File: src/rtl/mig_addr_queue_pkg.sv
// Shared types and defaults for the migration address queue.
package mig_addr_queue_pkg;

    // Default migration address width in bits.
    localparam int unsigned MIG_ADDR_SIZE = 22;

    // Default width of the duplicate/drop statistics counters.
    localparam int unsigned MIG_CNT_W = 16;

    // Widest address any instance may carry; narrower addresses are zero-extended
    // into the entry so that one entry type serves every parameterisation.
    localparam int unsigned MIG_ADDR_MAX = 64;

    typedef logic [MIG_ADDR_MAX-1:0] mig_addr_t;

    // One queue slot as seen by the duplicate comparator.
    typedef struct packed {
        logic      valid;
        mig_addr_t addr;
    } mig_entry_t;

endpackage : mig_addr_queue_pkg

File: src/rtl/mig_dup_match.sv
// Parallel duplicate comparator: flags a candidate equal to any valid entry.
module mig_dup_match
    import mig_addr_queue_pkg::*;
#(
    parameter int unsigned DEPTH = 8
) (
    input  mig_entry_t entries_i [DEPTH],
    input  mig_addr_t  cand_i,
    output logic       match_o
);

    // OR-reduce the per-entry equality hits; invalid slots never match.
    always_comb begin
        match_o = 1'b0;
        for (int unsigned i = 0; i < DEPTH; i++) begin
            if (entries_i[i].valid && (entries_i[i].addr == cand_i)) begin
                match_o = 1'b1;
            end
        end
    end

endmodule : mig_dup_match

File: src/rtl/mig_addr_queue.sv
// Duplicate-filtering FWFT queue of migration candidate addresses.
module mig_addr_queue
    import mig_addr_queue_pkg::*;
#(
    parameter int unsigned ADDR_SIZE = MIG_ADDR_SIZE,
    parameter int unsigned DEPTH     = 8,
    parameter int unsigned CNT_W     = MIG_CNT_W
) (
    input  logic                   clk,
    input  logic                   rst,
    input  logic                   mig_addr_en,
    input  logic [ADDR_SIZE-1:0]   mig_addr,
    output logic                   mig_addr_ready,
    output logic                   out_valid,
    output logic [ADDR_SIZE-1:0]   out_addr,
    input  logic                   out_ready,
    output logic [$clog2(DEPTH):0] occupancy,
    output logic [CNT_W-1:0]       dup_cnt,
    output logic [CNT_W-1:0]       drop_cnt
);

    localparam int unsigned PW = $clog2(DEPTH);
    localparam int unsigned OW = PW + 1;

    if (ADDR_SIZE > MIG_ADDR_MAX) begin : g_addr_too_wide
        $error("mig_addr_queue: ADDR_SIZE exceeds MIG_ADDR_MAX");
    end
    if ((DEPTH < 2) || ((DEPTH & (DEPTH - 1)) != 0)) begin : g_bad_depth
        $error("mig_addr_queue: DEPTH must be a power of 2 and at least 2");
    end

    // Registered state
    logic [PW-1:0]    wr_ptr_q, wr_ptr_d;
    logic [PW-1:0]    rd_ptr_q, rd_ptr_d;
    logic [OW-1:0]    occ_q, occ_d;
    logic [CNT_W-1:0] dup_cnt_q, dup_cnt_d;
    logic [CNT_W-1:0] drop_cnt_q, drop_cnt_d;
    logic [DEPTH-1:0] vld_q;
    mig_addr_t        mem_q [DEPTH];

    // Per-cycle decisions
    logic       full;
    logic       empty;
    logic       dup_match;
    logic       push;
    logic       pop;
    logic       dup_hit;
    logic       drop_hit;
    mig_addr_t  cand;
    mig_entry_t entries [DEPTH];

    assign cand  = mig_addr_t'(mig_addr);
    assign full  = (occ_q == OW'(DEPTH));
    assign empty = (occ_q == '0);

    // Present valid bits and stored addresses as entries to the comparator.
    always_comb begin
        for (int unsigned i = 0; i < DEPTH; i++) begin
            entries[i].valid = vld_q[i];
            entries[i].addr  = mem_q[i];
        end
    end

    mig_dup_match #(
        .DEPTH (DEPTH)
    ) u_dup_match (
        .entries_i (entries),
        .cand_i    (cand),
        .match_o   (dup_match)
    );

    // Classify the offered candidate and the output handshake. A full queue
    // drops without consulting the comparator; ready never sees the same-cycle pop.
    always_comb begin
        drop_hit = mig_addr_en && full;
        dup_hit  = mig_addr_en && !full && dup_match;
        push     = mig_addr_en && !full && !dup_match;
        pop      = !empty && out_ready;
    end

    // Next-state for pointers, occupancy and saturating statistics.
    always_comb begin
        wr_ptr_d   = wr_ptr_q;
        rd_ptr_d   = rd_ptr_q;
        occ_d      = occ_q;
        dup_cnt_d  = dup_cnt_q;
        drop_cnt_d = drop_cnt_q;

        if (push) begin
            wr_ptr_d = wr_ptr_q + PW'(1);
        end
        if (pop) begin
            rd_ptr_d = rd_ptr_q + PW'(1);
        end

        unique case ({push, pop})
            2'b10:   occ_d = occ_q + OW'(1);
            2'b01:   occ_d = occ_q - OW'(1);
            default: occ_d = occ_q;
        endcase

        if (dup_hit && (dup_cnt_q != '1)) begin
            dup_cnt_d = dup_cnt_q + CNT_W'(1);
        end
        if (drop_hit && (drop_cnt_q != '1)) begin
            drop_cnt_d = drop_cnt_q + CNT_W'(1);
        end
    end

    // Control state with asynchronous reset.
    always_ff @(posedge clk or posedge rst) begin
        if (rst) begin
            wr_ptr_q   <= '0;
            rd_ptr_q   <= '0;
            occ_q      <= '0;
            dup_cnt_q  <= '0;
            drop_cnt_q <= '0;
        end else begin
            wr_ptr_q   <= wr_ptr_d;
            rd_ptr_q   <= rd_ptr_d;
            occ_q      <= occ_d;
            dup_cnt_q  <= dup_cnt_d;
            drop_cnt_q <= drop_cnt_d;
        end
    end

    // Entry valid bits follow push/pop exactly. Push and pop can only target
    // the same slot when empty or full, where one of them is blocked.
    always_ff @(posedge clk or posedge rst) begin
        if (rst) begin
            vld_q <= '0;
        end else begin
            if (pop) begin
                vld_q[rd_ptr_q] <= 1'b0;
            end
            if (push) begin
                vld_q[wr_ptr_q] <= 1'b1;
            end
        end
    end

    // Address storage; unreset, qualified by the valid bits.
    always_ff @(posedge clk) begin
        if (push) begin
            mem_q[wr_ptr_q] <= cand;
        end
    end

    assign mig_addr_ready = !full;
    assign out_valid      = !empty;
    assign out_addr       = ADDR_SIZE'(mem_q[rd_ptr_q]);
    assign occupancy      = occ_q;
    assign dup_cnt        = dup_cnt_q;
    assign drop_cnt       = drop_cnt_q;

endmodule : mig_addr_queue

File: config.mk
export PLATFORM = asap7
export DESIGN_NAME = mig_addr_queue
export DESIGN_NICKNAME = d
export VERILOG_FILES = /design/src/rtl/mig_addr_queue_pkg.sv /design/src/rtl/mig_dup_match.sv /design/src/rtl/mig_addr_queue.sv
export SDC_FILE = /design/constraint.sdc
export NUM_CORES = 1
export LEC_CHECK = 0
export ABC_CLOCK_PERIOD_IN_PS = 1055
export BUFFER_PORTS_ARGS = -buffer_cell BUFx3_ASAP7_75t_R
export CORE_ASPECT_RATIO = 1.5
export CORE_UTILIZATION = 38
export CORNER = BC
export DETAILED_ROUTE_END_ITERATION = 10
export PLACE_DENSITY = 0.55
export SYNTH_ARGS = -nofsm -noshare
export SYNTH_HDL_FRONTEND = slang
export SYNTH_SLANG_ARGS = --single-unit
File: constraint.sdc
# times in ps, capacitances in fF
create_clock -name clk -period 1055 [get_ports clk]
set_input_delay 211 -clock clk [delete_from_list [all_inputs] [get_ports clk]]
set_output_delay 211 -clock clk [all_outputs]
set_load 0.5 [all_outputs]
==> results of run 1 <==
-- metrics by stage --
step	cell area (sq um)	worst slack [ps]	power (mW)	utilization (%)	instances
detailed placement	200	421	1.77	39.5	1722
global placement	200	424	1.77	39.5	1722
CTS	206	488	2.04	40.7	1746
finish	207	446	2.04	40.7	1747
floorplan	197	558	1.55	-	1545
global route	207	451	2.09	40.7	1747
-- cell families after synthesis --
kind of cell,Yosys count,synth area share [%]
flops,226,36.1
compound gates,360,19.5
buf+inv,272,8.86
simple gates,497,23.8
other cells,1,0.0225
fa+ha+maj,1,0.105
xor+xnor,139,11.6
-- routing by layer --
metal  wire length (um)  up-vias  GRT usage (%)  part of all wire [%]
M6                    0        0              0                     0
M7                    0        -              0                     0
M1                    -     5032              -                     -
M5                  130        0           2.03                   2.2
M2                 2100     8154           24.0                    36
M4                  411       71           1.76                   7.1
M3                 3170      731           25.7                    55
-- sequential cells by signal, summed over array words and instances, names as in the netlist --
name       cells
mem_q        176
drop_cnt      16
dup_cnt       16
vld_q          8
occupancy      4
rd_ptr_q       3
wr_ptr_q       3
-- cell type report --
type	instances	area share [%]
repair buffers	96	4.21
clock buffers	20	2.55
tie cells	50	1.06
inverters	150	3.18
flip-flops and latches	226	34.0
well taps	204	2.88
multi-input cells	997	51.8
clock inverters	4	0.325
-- power by group through the flow --
stage	registers (mW)	clock network (mW)	logic, mW
finish	0.749	0.268	1.03
global route	0.757	0.279	1.06
CTS	0.748	0.270	1.02
detailed placement	0.758	0	1.01
global placement	0.758	0	1.01
floorplan	0.717	0	0.836
-- final timing paths --
| path | endpoint | cells past startpoint | start | slack [ps] |
|---|---|---|---|---|
| setup / recovery | out_addr[17] | 7 | rd_ptr_q[0] | 446 |
| hold / removal | mem_q[7][1] | 1 | mem_q[7][1] | 40 |
| setup reg to reg | vld_q[4] | 9 | mem_q[2][6] | 594 |
| hold reg to reg | mem_q[7][1] | 1 | mem_q[7][1] | 40 |
| max in group asynchronous | drop_cnt[14] | 3 | rst | 847 |
| min in group asynchronous | drop_cnt[9] | 3 | rst | 181 |
-- layout by cell type, fill, tap and decap left out, types with 2 or more instances in the layout --
| cell | n |
|---|---|
| AOI21x1 | 4 |
| OA211x2 | 84 |
| NAND2x1 | 112 |
| AO221x1 | 4 |
| XNOR2x1 | 20 |
| TIEHIx1 | 50 |
| AND3x1 | 13 |
| AND4x1 | 22 |
| INVx2 | 2 |
| BUFx8 | 5 |
| NOR2x1 | 116 |
| BUFx12 | 2 |
| OR2x2 | 9 |
| OAI21x1 | 32 |
| BUFx16f | 13 |
| AND2x2 | 75 |
| DFFASRHQNx1 | 50 |
| AND5x1 | 3 |
| XNOR2x2 | 119 |
| INVx1 | 149 |
| AO22x1 | 28 |
| OAI22x1 | 19 |
| OR5x1 | 17 |
| DFFHQNx1 | 176 |
| NOR3x1 | 3 |
| BUFx3 | 94 |
| AO21x1 | 171 |
| AND5x2 | 2 |
| OR3x1 | 60 |
| OA21x2 | 15 |
| OR4x1 | 62 |
-- synth_stat cells, drive strengths merged (4+ instances only) --
library cell,n,share of area [%]
AND2,75,3.4
AND3,14,0.64
AND4,22,1.2
AND5,5,0.48
AO21,172,7.7
AO22,28,1.9
AO221,4,0.30
AOI21,4,0.24
BUF,122,5.5
DFFASRHQN,50,9.7
DFFHQN,176,26
INV,150,3.4
NAND2,113,5.1
NOR2,116,5.2
OA21,15,0.79
OA211,84,5.0
OAI21,32,1.9
OAI22,19,1.4
OR2,9,0.40
OR3,60,2.7
OR4,62,3.3
OR5,17,1.0
XNOR2,139,12
==> results.py, run 1 <==
metrics = {
    "outcome": {
        "outcome": "complete, no violations",
    },
    "pwr": {
        "switching_share_pct": 37.3,
        "pwr-share-comb_pct": 50.2,
        "pwr-share-clk_pct": 13.1,
        "peakVddDrop_mv": 2.66,
        "power_density_nw_per_um2": 9890,
        "p_leak_nw": 127,
        "seqPwrFrac_pct": 36.6,
        "p_int_mw": 1.28,
        "switchingPower_mw": 0.762,
    },
    "critical_path": {
        "worst_ep_required_time_ps": 844,
        "crit_family": "buffers and inverters",
        "path_cells": "BUFx3 > BUFx6f > BUFx16f > OA211x2 > OR3x1 > AND2x2 > BUFx3",
        "critical_path_peak_fanout": 80,
        "start_kind": "register",
        "worst_ep_arrival_time_ps": 398,
        "critPathMaxStageDelay_ps": 54,
        "cp-end-kind": "primary output",
        "worst-path-buf-inv": 4,
        "cpMaxStageDelayCell": "OA211x2",
        "timing_worst_setup_path_type": "reg2out",
        "cp_common_cell": "BUFx3",
    },
    "clock_tree": {
        "hold_buffers": 0,
        "clockBufferDepth": 3,
        "cts_tree": "built",
        "htreeDepth": 1,
        "clk_pin_slew_ps": 15,
        "cts_sinks": 226,
        "clk_latency_ps": 66,
        "cts_buffers": 14,
        "postCtsResizedCells": 0,
        "cts_root_buf": "BUFx8",
        "cts_setup_buffers": 0,
    },
    "floorplan": {
        "floorplan.die_area_sq_um": 608,
        "die_x_um": 20.5,
        "pin_count": 86,
        "initial_core_util_pct": 38.3,
        "fp.coreArea_sq_um": 507,
        "row_count": 102,
        "chipHeight_um": 29.7,
    },
    "global_routing": {
        "grtUsageTotal_pct": 11.2,
        "grt-ovfl-total": 0,
        "grt_max_degree": 114,
        "grt_pass1_vias": 11900,
        "grt_pass1_wl_mm": 8.05,
    },
    "route": {
        "drt-total-wl_mm": 5.80,
        "postRouteAntennaNets": 0,
        "drtIter0Drc": 294,
        "via_per_inst": 8.01,
        "vias": 14000,
        "drt_pass1_iterations": 4,
        "drc": 0,
        "wl_per_cell_um": 3.32,
    },
    "yosys": {
        "syn_inst": 1496,
        "synth_seq_area_share_pct": 36.1,
        "synth_ff_type": "DFFHQNx1",
        "yosys_warnings": 1,
        "ys_async_sr_fraction_pct": 22.1,
        "syn_area_sq_um": 194,
        "synthDistinctLibCells": 38,
        "avgSynthCellArea_sq_um": 0.130,
        "synth_seq_cells": 226,
    },
    "finish": {
        "sequential_cell_area_sq_um": 70.3,
        "final_nets": 1562,
        "layout-area-overhead-vs-synth_pct": 6.21,
        "drive_above_1_share_pct": 27.9,
        "multi_input_area_sq_um": 107,
        "n_antenna_cell": 0,
        "fill_cells": 2551,
    },
    "min_path": {
        "hp-class": "reg2reg",
    },
    "place": {
        "dp_hpwl_mm": 4.16,
        "port_buffers": 85,
        "gp_congestion": 0.628,
    },
    "sta": {
        "whs_ps": 39.7,
        "worst_pin_slew_ps": 192,
        "period_share_pct": 57.7,
        "max_slew_margin_pct": 40.1,
        "min_period_ps": 609,
        "slew_violations": 0,
        "skew_ps": 7.25,
        "hold_violations": 0,
        "rsz0062_at_grt": "false",
        "max_freq_mhz": 1640,
        "setup_viol": 0,
        "setup_tns_ps": 0,
    },
    "job": {
        "drv_cap": 0,
    },
}
No activity file was read; power rests on OpenSTA's default activity.
==> run 2: changes to the inputs <==
--- a/config.mk
+++ b/config.mk
@@ -5,7 +5,8 @@
 export SDC_FILE = /design/constraint.sdc
 export NUM_CORES = 1
 export LEC_CHECK = 0
-export ABC_CLOCK_PERIOD_IN_PS = 1055
+export ABC_AREA = 1
+export ABC_CLOCK_PERIOD_IN_PS = 600
 export BUFFER_PORTS_ARGS = -buffer_cell BUFx3_ASAP7_75t_R
 export CORE_ASPECT_RATIO = 1.5
 export CORE_UTILIZATION = 38
==> constraint.sdc (replaced) <==
# times in ps, capacitances in fF
create_clock -name clk -period 600 [get_ports clk]
set_input_delay 120 -clock clk [delete_from_list [all_inputs] [get_ports clk]]
set_output_delay 120 -clock clk [all_outputs]
set_load 0.5 [all_outputs]
==> run 2 against run 1 <==
- clock skew shrank 0.53 ps
- global-route usage shrank 1.2 points
- register-to-register slack got worse by 370 ps
- via count rose by 4.7%
- critical path type unchanged
- area after synthesis is 13% higher
- largest power group unchanged
==> results.py, run 2 <==
metrics = {
    "outcome": {
        "outcome": "complete, no violations",
    },
    "floorplan": {
        "pin_count": 86,
        "chipHeight_um": 31.5,
        "die_x_um": 21.7,
        "row_count": 109,
        "floorplan.die_area_sq_um": 683,
        "initial_core_util_pct": 38.3,
        "fp.coreArea_sq_um": 577,
    },
    "finish": {
        "sequential_cell_area_sq_um": 70.3,
        "multi_input_area_sq_um": 126,
        "largest_reg_flops": 176,
        "final_common_cell": "NAND2x1",
        "fill_cells": 2886,
        "stdcell_area_sq_um": 232,
        "fin_cells": 2016,
        "drive_above_1_share_pct": 21.9,
        "layout_common_cells": "343 x NAND2x1, 271 x OAI21x1, 241 x INVx1, 176 x DFFHQNx1, 130 x NOR2x1",
        "final_nets": 1817,
        "n_antenna_cell": 0,
        "top_register": "mem_q",
        "layout-area-overhead-vs-synth_pct": 4.92,
    },
    "clock_tree": {
        "cts_buffers": 14,
        "cts_tree": "built",
        "clk_latency_ps": 65,
        "postCtsResizedCells": 0,
        "cts_sinks": 226,
        "clockBufferDepth": 3,
        "clk_pin_slew_ps": 14,
        "hold_buffers": 0,
        "cts_setup_buffers": 0,
        "cts_root_buf": "BUFx8",
        "htreeDepth": 1,
    },
    "pwr": {
        "pwr-share-comb_pct": 51.9,
        "p_leak_nw": 137,
        "p_int_mw": 2.12,
        "pwr-share-clk_pct": 13.9,
        "peakVddDrop_mv": 3.97,
        "switching_share_pct": 41.5,
        "power_density_nw_per_um2": 15600,
        "seqPwrFrac_pct": 34.1,
        "switchingPower_mw": 1.50,
    },
    "yosys": {
        "ys_top_cells_by_count": "343 x NAND2x1, 271 x OAI21x1, 241 x INVx1, 176 x DFFHQNx1, 130 x NOR2x1",
        "syn_area_sq_um": 221,
        "synth_seq_cells": 226,
        "synth_ff_type": "DFFHQNx1",
        "ys_async_sr_fraction_pct": 22.1,
        "synth.largest_area_cell": "DFFHQNx1",
        "synthDistinctLibCells": 37,
        "synth_top_area_share_pct": 23.3,
        "synth_most_common_cell": "NAND2x1",
        "synth_seq_area_share_pct": 31.8,
        "syn_inst": 1725,
        "avgSynthCellArea_sq_um": 0.128,
        "yosys_warnings": 1,
        "synth.area.top_cells": "DFFHQNx1 23%, OAI21x1 14%, NAND2x1 14%",
    },
    "place": {
        "place_inst": 1992,
        "port_buffers": 85,
        "dpl_cell_area_sq_um": 225,
        "gp_congestion": 0.593,
        "dp_hpwl_mm": 4.24,
    },
    "critical_path": {
        "worst-path-buf-inv": 3,
        "cp-end-kind": "primary output",
        "worst_ep_arrival_time_ps": 391,
        "regToRegSetupSlack_ps": 226,
        "crit_family": "buffers and inverters",
        "critPathMaxStageDelay_ps": 85,
        "start_kind": "register",
        "path_cells": "INVx1 > NOR2x1 > BUFx3 > NAND2x1 > OA211x2 > NOR2x1 > AO21x1 > BUFx3",
        "crit_start": "rd_ptr_q[0]",
        "critical_path.reg2reg.startpoint": "mem_q[7][4]",
        "cpMaxStageDelayCell": "INVx1",
        "timing_worst_setup_path_type": "reg2out",
        "critical_path_peak_fanout": 44,
        "worst_ep_required_time_ps": 480,
    },
    "sta": {
        "max_slew_margin_pct": 36.6,
        "period_share_pct": 85.1,
        "min_period_ps": 511,
        "worst_pin_slew_ps": 203,
        "hold_violations": 0,
        "setup_viol": 0,
        "setup_tns_ps": 0,
        "max_freq_mhz": 1960,
        "rsz0062_at_grt": "false",
        "slew_violations": 0,
        "skew_ps": 6.73,
    },
    "route": {
        "via_per_inst": 7.26,
        "dr_wl_m3_mm": 3.29,
        "wl_m2_mm": 2.02,
        "drt-total-wl_mm": 5.74,
        "wl_per_cell_um": 2.85,
        "wl_m4_um": 315,
        "drt_pass1_iterations": 4,
        "postRouteAntennaNets": 0,
        "drc": 0,
        "vias": 14600,
        "top_layer_used": "M5",
        "drtIter0Drc": 244,
    },
    "global_routing": {
        "grt_max_degree": 51,
        "grt-ovfl-total": 0,
        "grtUsageTotal_pct": 9.94,
        "grt_pass1_vias": 13100,
        "grt_pass1_wl_mm": 8.26,
    },
    "job": {
        "drv_cap": 0,
    },
    "min_path": {
        "worstHoldStart": "dup_cnt[7]",
        "hp-class": "reg2reg",
    },
}
[run 2: cell types whose count changed in the layout (fill, tap and decap cells not counted), moves of 62 or more]
cell and delta:
AO21x1 -152, OR4x1 -62, NAND2x1 +231, OA21x2 +69, XNOR2x2 -77, OA211x2 -81, INVx1 +92, OAI21x1 +239
[run 2: per-layer routing]
metal	track usage, %	vias to the layer above
M3	24.1	616
M7	0	-
M6	0	0
M1	-	5562
M2	20.2	8403
M4	1.39	60
M5	1.69	0
[run 2: cell type report]
| class | count | area share (%) |
|---|---|---|
| Tie cell | 50 | 0.945 |
| Tap cell | 218 | 2.75 |
| Timing Repair Buffer | 102 | 4.08 |
| Inverter | 255 | 4.94 |
| Sequential cell | 226 | 30.4 |
| Clock buffer | 24 | 2.68 |
| Multi-Input combinational cell | 1141 | 54.3 |
[run 2: worst paths after layout]
kind                                 to  depth (start not counted)
max in group asynchronous  drop_cnt[11]                          3
min in group asynchronous   dup_cnt[14]                          3
max                        out_addr[16]                          8
max reg2reg                mem_q[2][12]                         14
min                          dup_cnt[7]                          1
min reg2reg                  dup_cnt[7]                          1
[run 2: through the flow]
stage | worst slack [ps] | hold slack (ps) | util [%] | total power, mW
after floorplan | 232 | 36.9 | - | 2.81
after global placement | 120 | 37.7 | 39.1 | 3.13
after detailed placement | 116 | 38.0 | 39.1 | 3.13
after CTS | 85.5 | 38.2 | 40.1 | 3.63
after global routing | 74.5 | 38.9 | 40.1 | 3.74
final | 89.1 | 38.0 | 40.1 | 3.62
[run 2: cells by family (layout without fill, tap and decap cells)]
kind of cell,count (synthesis),count (layout),synth area share (%)
and+or+nand+nor,562,562,23.9
buffers and inverters,357,381,11.2
AOI/OAI and AO/OA,480,480,25.8
other,1,50,0.0198
xor gates and xnor gates,98,98,7.12
DFF,226,226,31.8
adders and majority gates,1,1,0.0925
[run 2: power groups by stage]
stage | clock network [mW] | registers [mW] | logic (mW)
after global routing | 0.524 | 1.25 | 1.96
final | 0.505 | 1.24 | 1.88
after detailed placement | 0 | 1.25 | 1.88
after floorplan | 0 | 1.19 | 1.61
after global placement | 0 | 1.25 | 1.87
after CTS | 0.510 | 1.24 | 1.89
[run 2: worst register-to-register path, delay by kind of cell (launching register included)]
kind | cells | stage delay [ps]
and+or+nand+nor | 11 | 247
buffers and inverters | 1 | 40
DFF | 1 | 51
AOI/OAI and AO/OA | 2 | 21
==> run 3: changes to the inputs <==
--- a/config.mk
+++ b/config.mk
@@ -5,7 +5,6 @@
 export SDC_FILE = /design/constraint.sdc
 export NUM_CORES = 1
 export LEC_CHECK = 0
-export ABC_AREA = 1
 export ABC_CLOCK_PERIOD_IN_PS = 600
 export BUFFER_PORTS_ARGS = -buffer_cell BUFx3_ASAP7_75t_R
 export CORE_ASPECT_RATIO = 1.5
==> run 3 against run 2 <==
- combinational power down 5%
- critical path type unchanged
- final cell count shrank 13%
- sequential share of layout area up 3.7 points
- largest power group unchanged
- non-clock buffer count is 3 lower
- via count down 4.7%
- worst setup slack gained 50 ps
- critical path depth down 3
- first-iteration DRC count increased by 27%
==> results.py, run 3 (synthesized netlist as in run 1, its figures left out) <==
metrics = {
    "critical_path": {
        "timing_worst_setup_path_type": "reg2out",
        "regToRegSetupSlack_ps": 195,
        "cp-end-kind": "primary output",
        "worstReg2RegEnd": "mem_q[1][18]",
        "critical_path.reg2reg.startpoint": "mem_q[0][0]",
        "start_kind": "register",
        "cp_common_cell": "BUFx3",
        "worst_ep_required_time_ps": 480,
        "cpMaxStageDelayCell": "INVx1",
        "path_cells": "BUFx3 > INVx1 > OR3x1 > AND2x2 > BUFx3",
        "worst-path-buf-inv": 3,
        "worst_ep_arrival_time_ps": 341,
        "ff2ff_path_depth": 8,
        "crit_family": "buffers and inverters",
        "critPathMaxStageDelay_ps": 89,
        "critical_path_peak_fanout": 29,
    },
    "clock_tree": {
        "cts_buffers": 14,
        "cts_root_buf": "BUFx8",
        "cts_sinks": 226,
        "htreeDepth": 1,
        "clockBufferDepth": 3,
        "clk_latency_ps": 68,
        "cts_tree": "built",
        "cts_setup_buffers": 0,
        "hold_buffers": 0,
        "clk_pin_slew_ps": 14,
        "postCtsResizedCells": 0,
    },
    "finish": {
        "top_register": "mem_q",
        "largest_reg_flops": 176,
        "final_util_pct": 40.7,
        "fin_cells": 1749,
        "layout_common_cells": "176 x DFFHQNx1, 171 x AO21x1, 149 x INVx1, 119 x XNOR2x2, 116 x NOR2x1",
        "final_common_cell": "DFFHQNx1",
        "stdcell_area_sq_um": 207,
        "final_nets": 1565,
        "layout-area-overhead-vs-synth_pct": 6.22,
        "n_antenna_cell": 0,
        "drive_above_1_share_pct": 28.0,
    },
    "outcome": {
        "outcome": "complete, no violations",
    },
    "global_routing": {
        "grt-ovfl-total": 0,
        "grt_pass1_vias": 12000,
        "grtUsageTotal_pct": 11.2,
        "grt_max_degree": 68,
        "grt_pass1_wl_mm": 8.07,
    },
    "min_path": {
        "min_to": "drop_cnt[14]",
        "worstHoldStart": "drop_cnt[15]",
        "hp-class": "reg2reg",
        "holdPathStages": 1,
    },
    "pwr": {
        "peakVddDrop_mv": 3.97,
        "power_density_nw_per_um2": 17300,
        "p_leak_nw": 128,
        "p_total_mw": 3.58,
    },
    "route": {
        "wl_per_cell_um": 3.30,
        "via_per_inst": 7.98,
        "drtIter0Drc": 310,
        "wl_m2_mm": 2.03,
        "vias": 14000,
        "dr_wl_m3_mm": 3.10,
        "wl_m4_um": 415,
        "postRouteAntennaNets": 0,
        "drt-total-wl_mm": 5.77,
        "drc": 0,
        "drt_pass1_iterations": 4,
    },
    "floorplan": {
        "die_x_um": 20.5,
        "pin_count": 86,
        "row_count": 102,
        "initial_core_util_pct": 38.3,
        "fp.coreArea_sq_um": 507,
        "floorplan.die_area_sq_um": 608,
        "chipHeight_um": 29.7,
    },
    "sta": {
        "hold_violations": 0,
        "setup_tns_ps": 0,
        "min_period_ps": 461,
        "setup_viol": 0,
        "layout_setup_ws_ps": 139,
        "whs_ps": 37.6,
        "worst_pin_slew_ps": 194,
        "rsz0062_at_grt": "false",
        "slew_violations": 0,
        "max_slew_margin_pct": 39.5,
        "period_share_pct": 76.9,
        "skew_ps": 8.85,
        "max_freq_mhz": 2170,
    },
    "place": {
        "dpl_cell_area_sq_um": 201,
        "place_inst": 1726,
        "port_buffers": 85,
        "dp_hpwl_mm": 4.20,
        "gp_congestion": 0.614,
        "pre_cts_ws_ps": 110,
    },
    "job": {
        "drv_cap": 0,
    },
}
-- run 3: cell count changes in the layout (fill, tap and decap cells not counted), sizes merged, moves of 81 or more --
cell and delta:
OAI21 -239, INV -103, XNOR2 +97, NAND2 -253, OA211 +81, AO21 +153
-- run 3: worst max path at each step --
stage	start	endpoint	slack (ps)	depth (start not counted)
CTS	rd_ptr_q[2]	out_addr[7]	148	5
floorplan	mig_addr[4]	occupancy[2]	194	13
global route	rd_ptr_q[2]	out_addr[7]	130	5
finish	rd_ptr_q[2]	out_addr[7]	139	5
global placement	mig_addr[0]	mem_q[1][15]	113	9
detailed placement	mig_addr[0]	mem_q[1][17]	110	9
-- run 3: cell type report --
cell class | instances | area (sq um)
Clock inverter | 3 | 0.569
Inverter | 150 | 6.58
Tie cell | 50 | 2.19
Sequential cell | 226 | 70.3
Fill cell | 2513 | 301
Clock buffer | 20 | 5.12
Timing Repair Buffer | 99 | 8.95
Multi-Input combinational cell | 997 | 107
Tap cell | 204 | 5.95
-- run 3: power breakdown --
| part | internal, mW | switching [mW] |
|---|---|---|
| combinational | 1.00 | 0.789 |
| clock | 0.241 | 0.222 |
| sequential | 0.996 | 0.324 |
| total | 2.24 | 1.33 |
-- run 3: layer usage --
layer | track usage (%) | share of wire, % | vias up
M5 | 3.16 | 3.9 | 0
M3 | 25.3 | 54 | 753
M6 | 0 | 0 | 0
M4 | 1.75 | 7.2 | 108
M7 | 0 | 0 | -
M2 | 23.8 | 35 | 8053
M1 | - | - | 5037
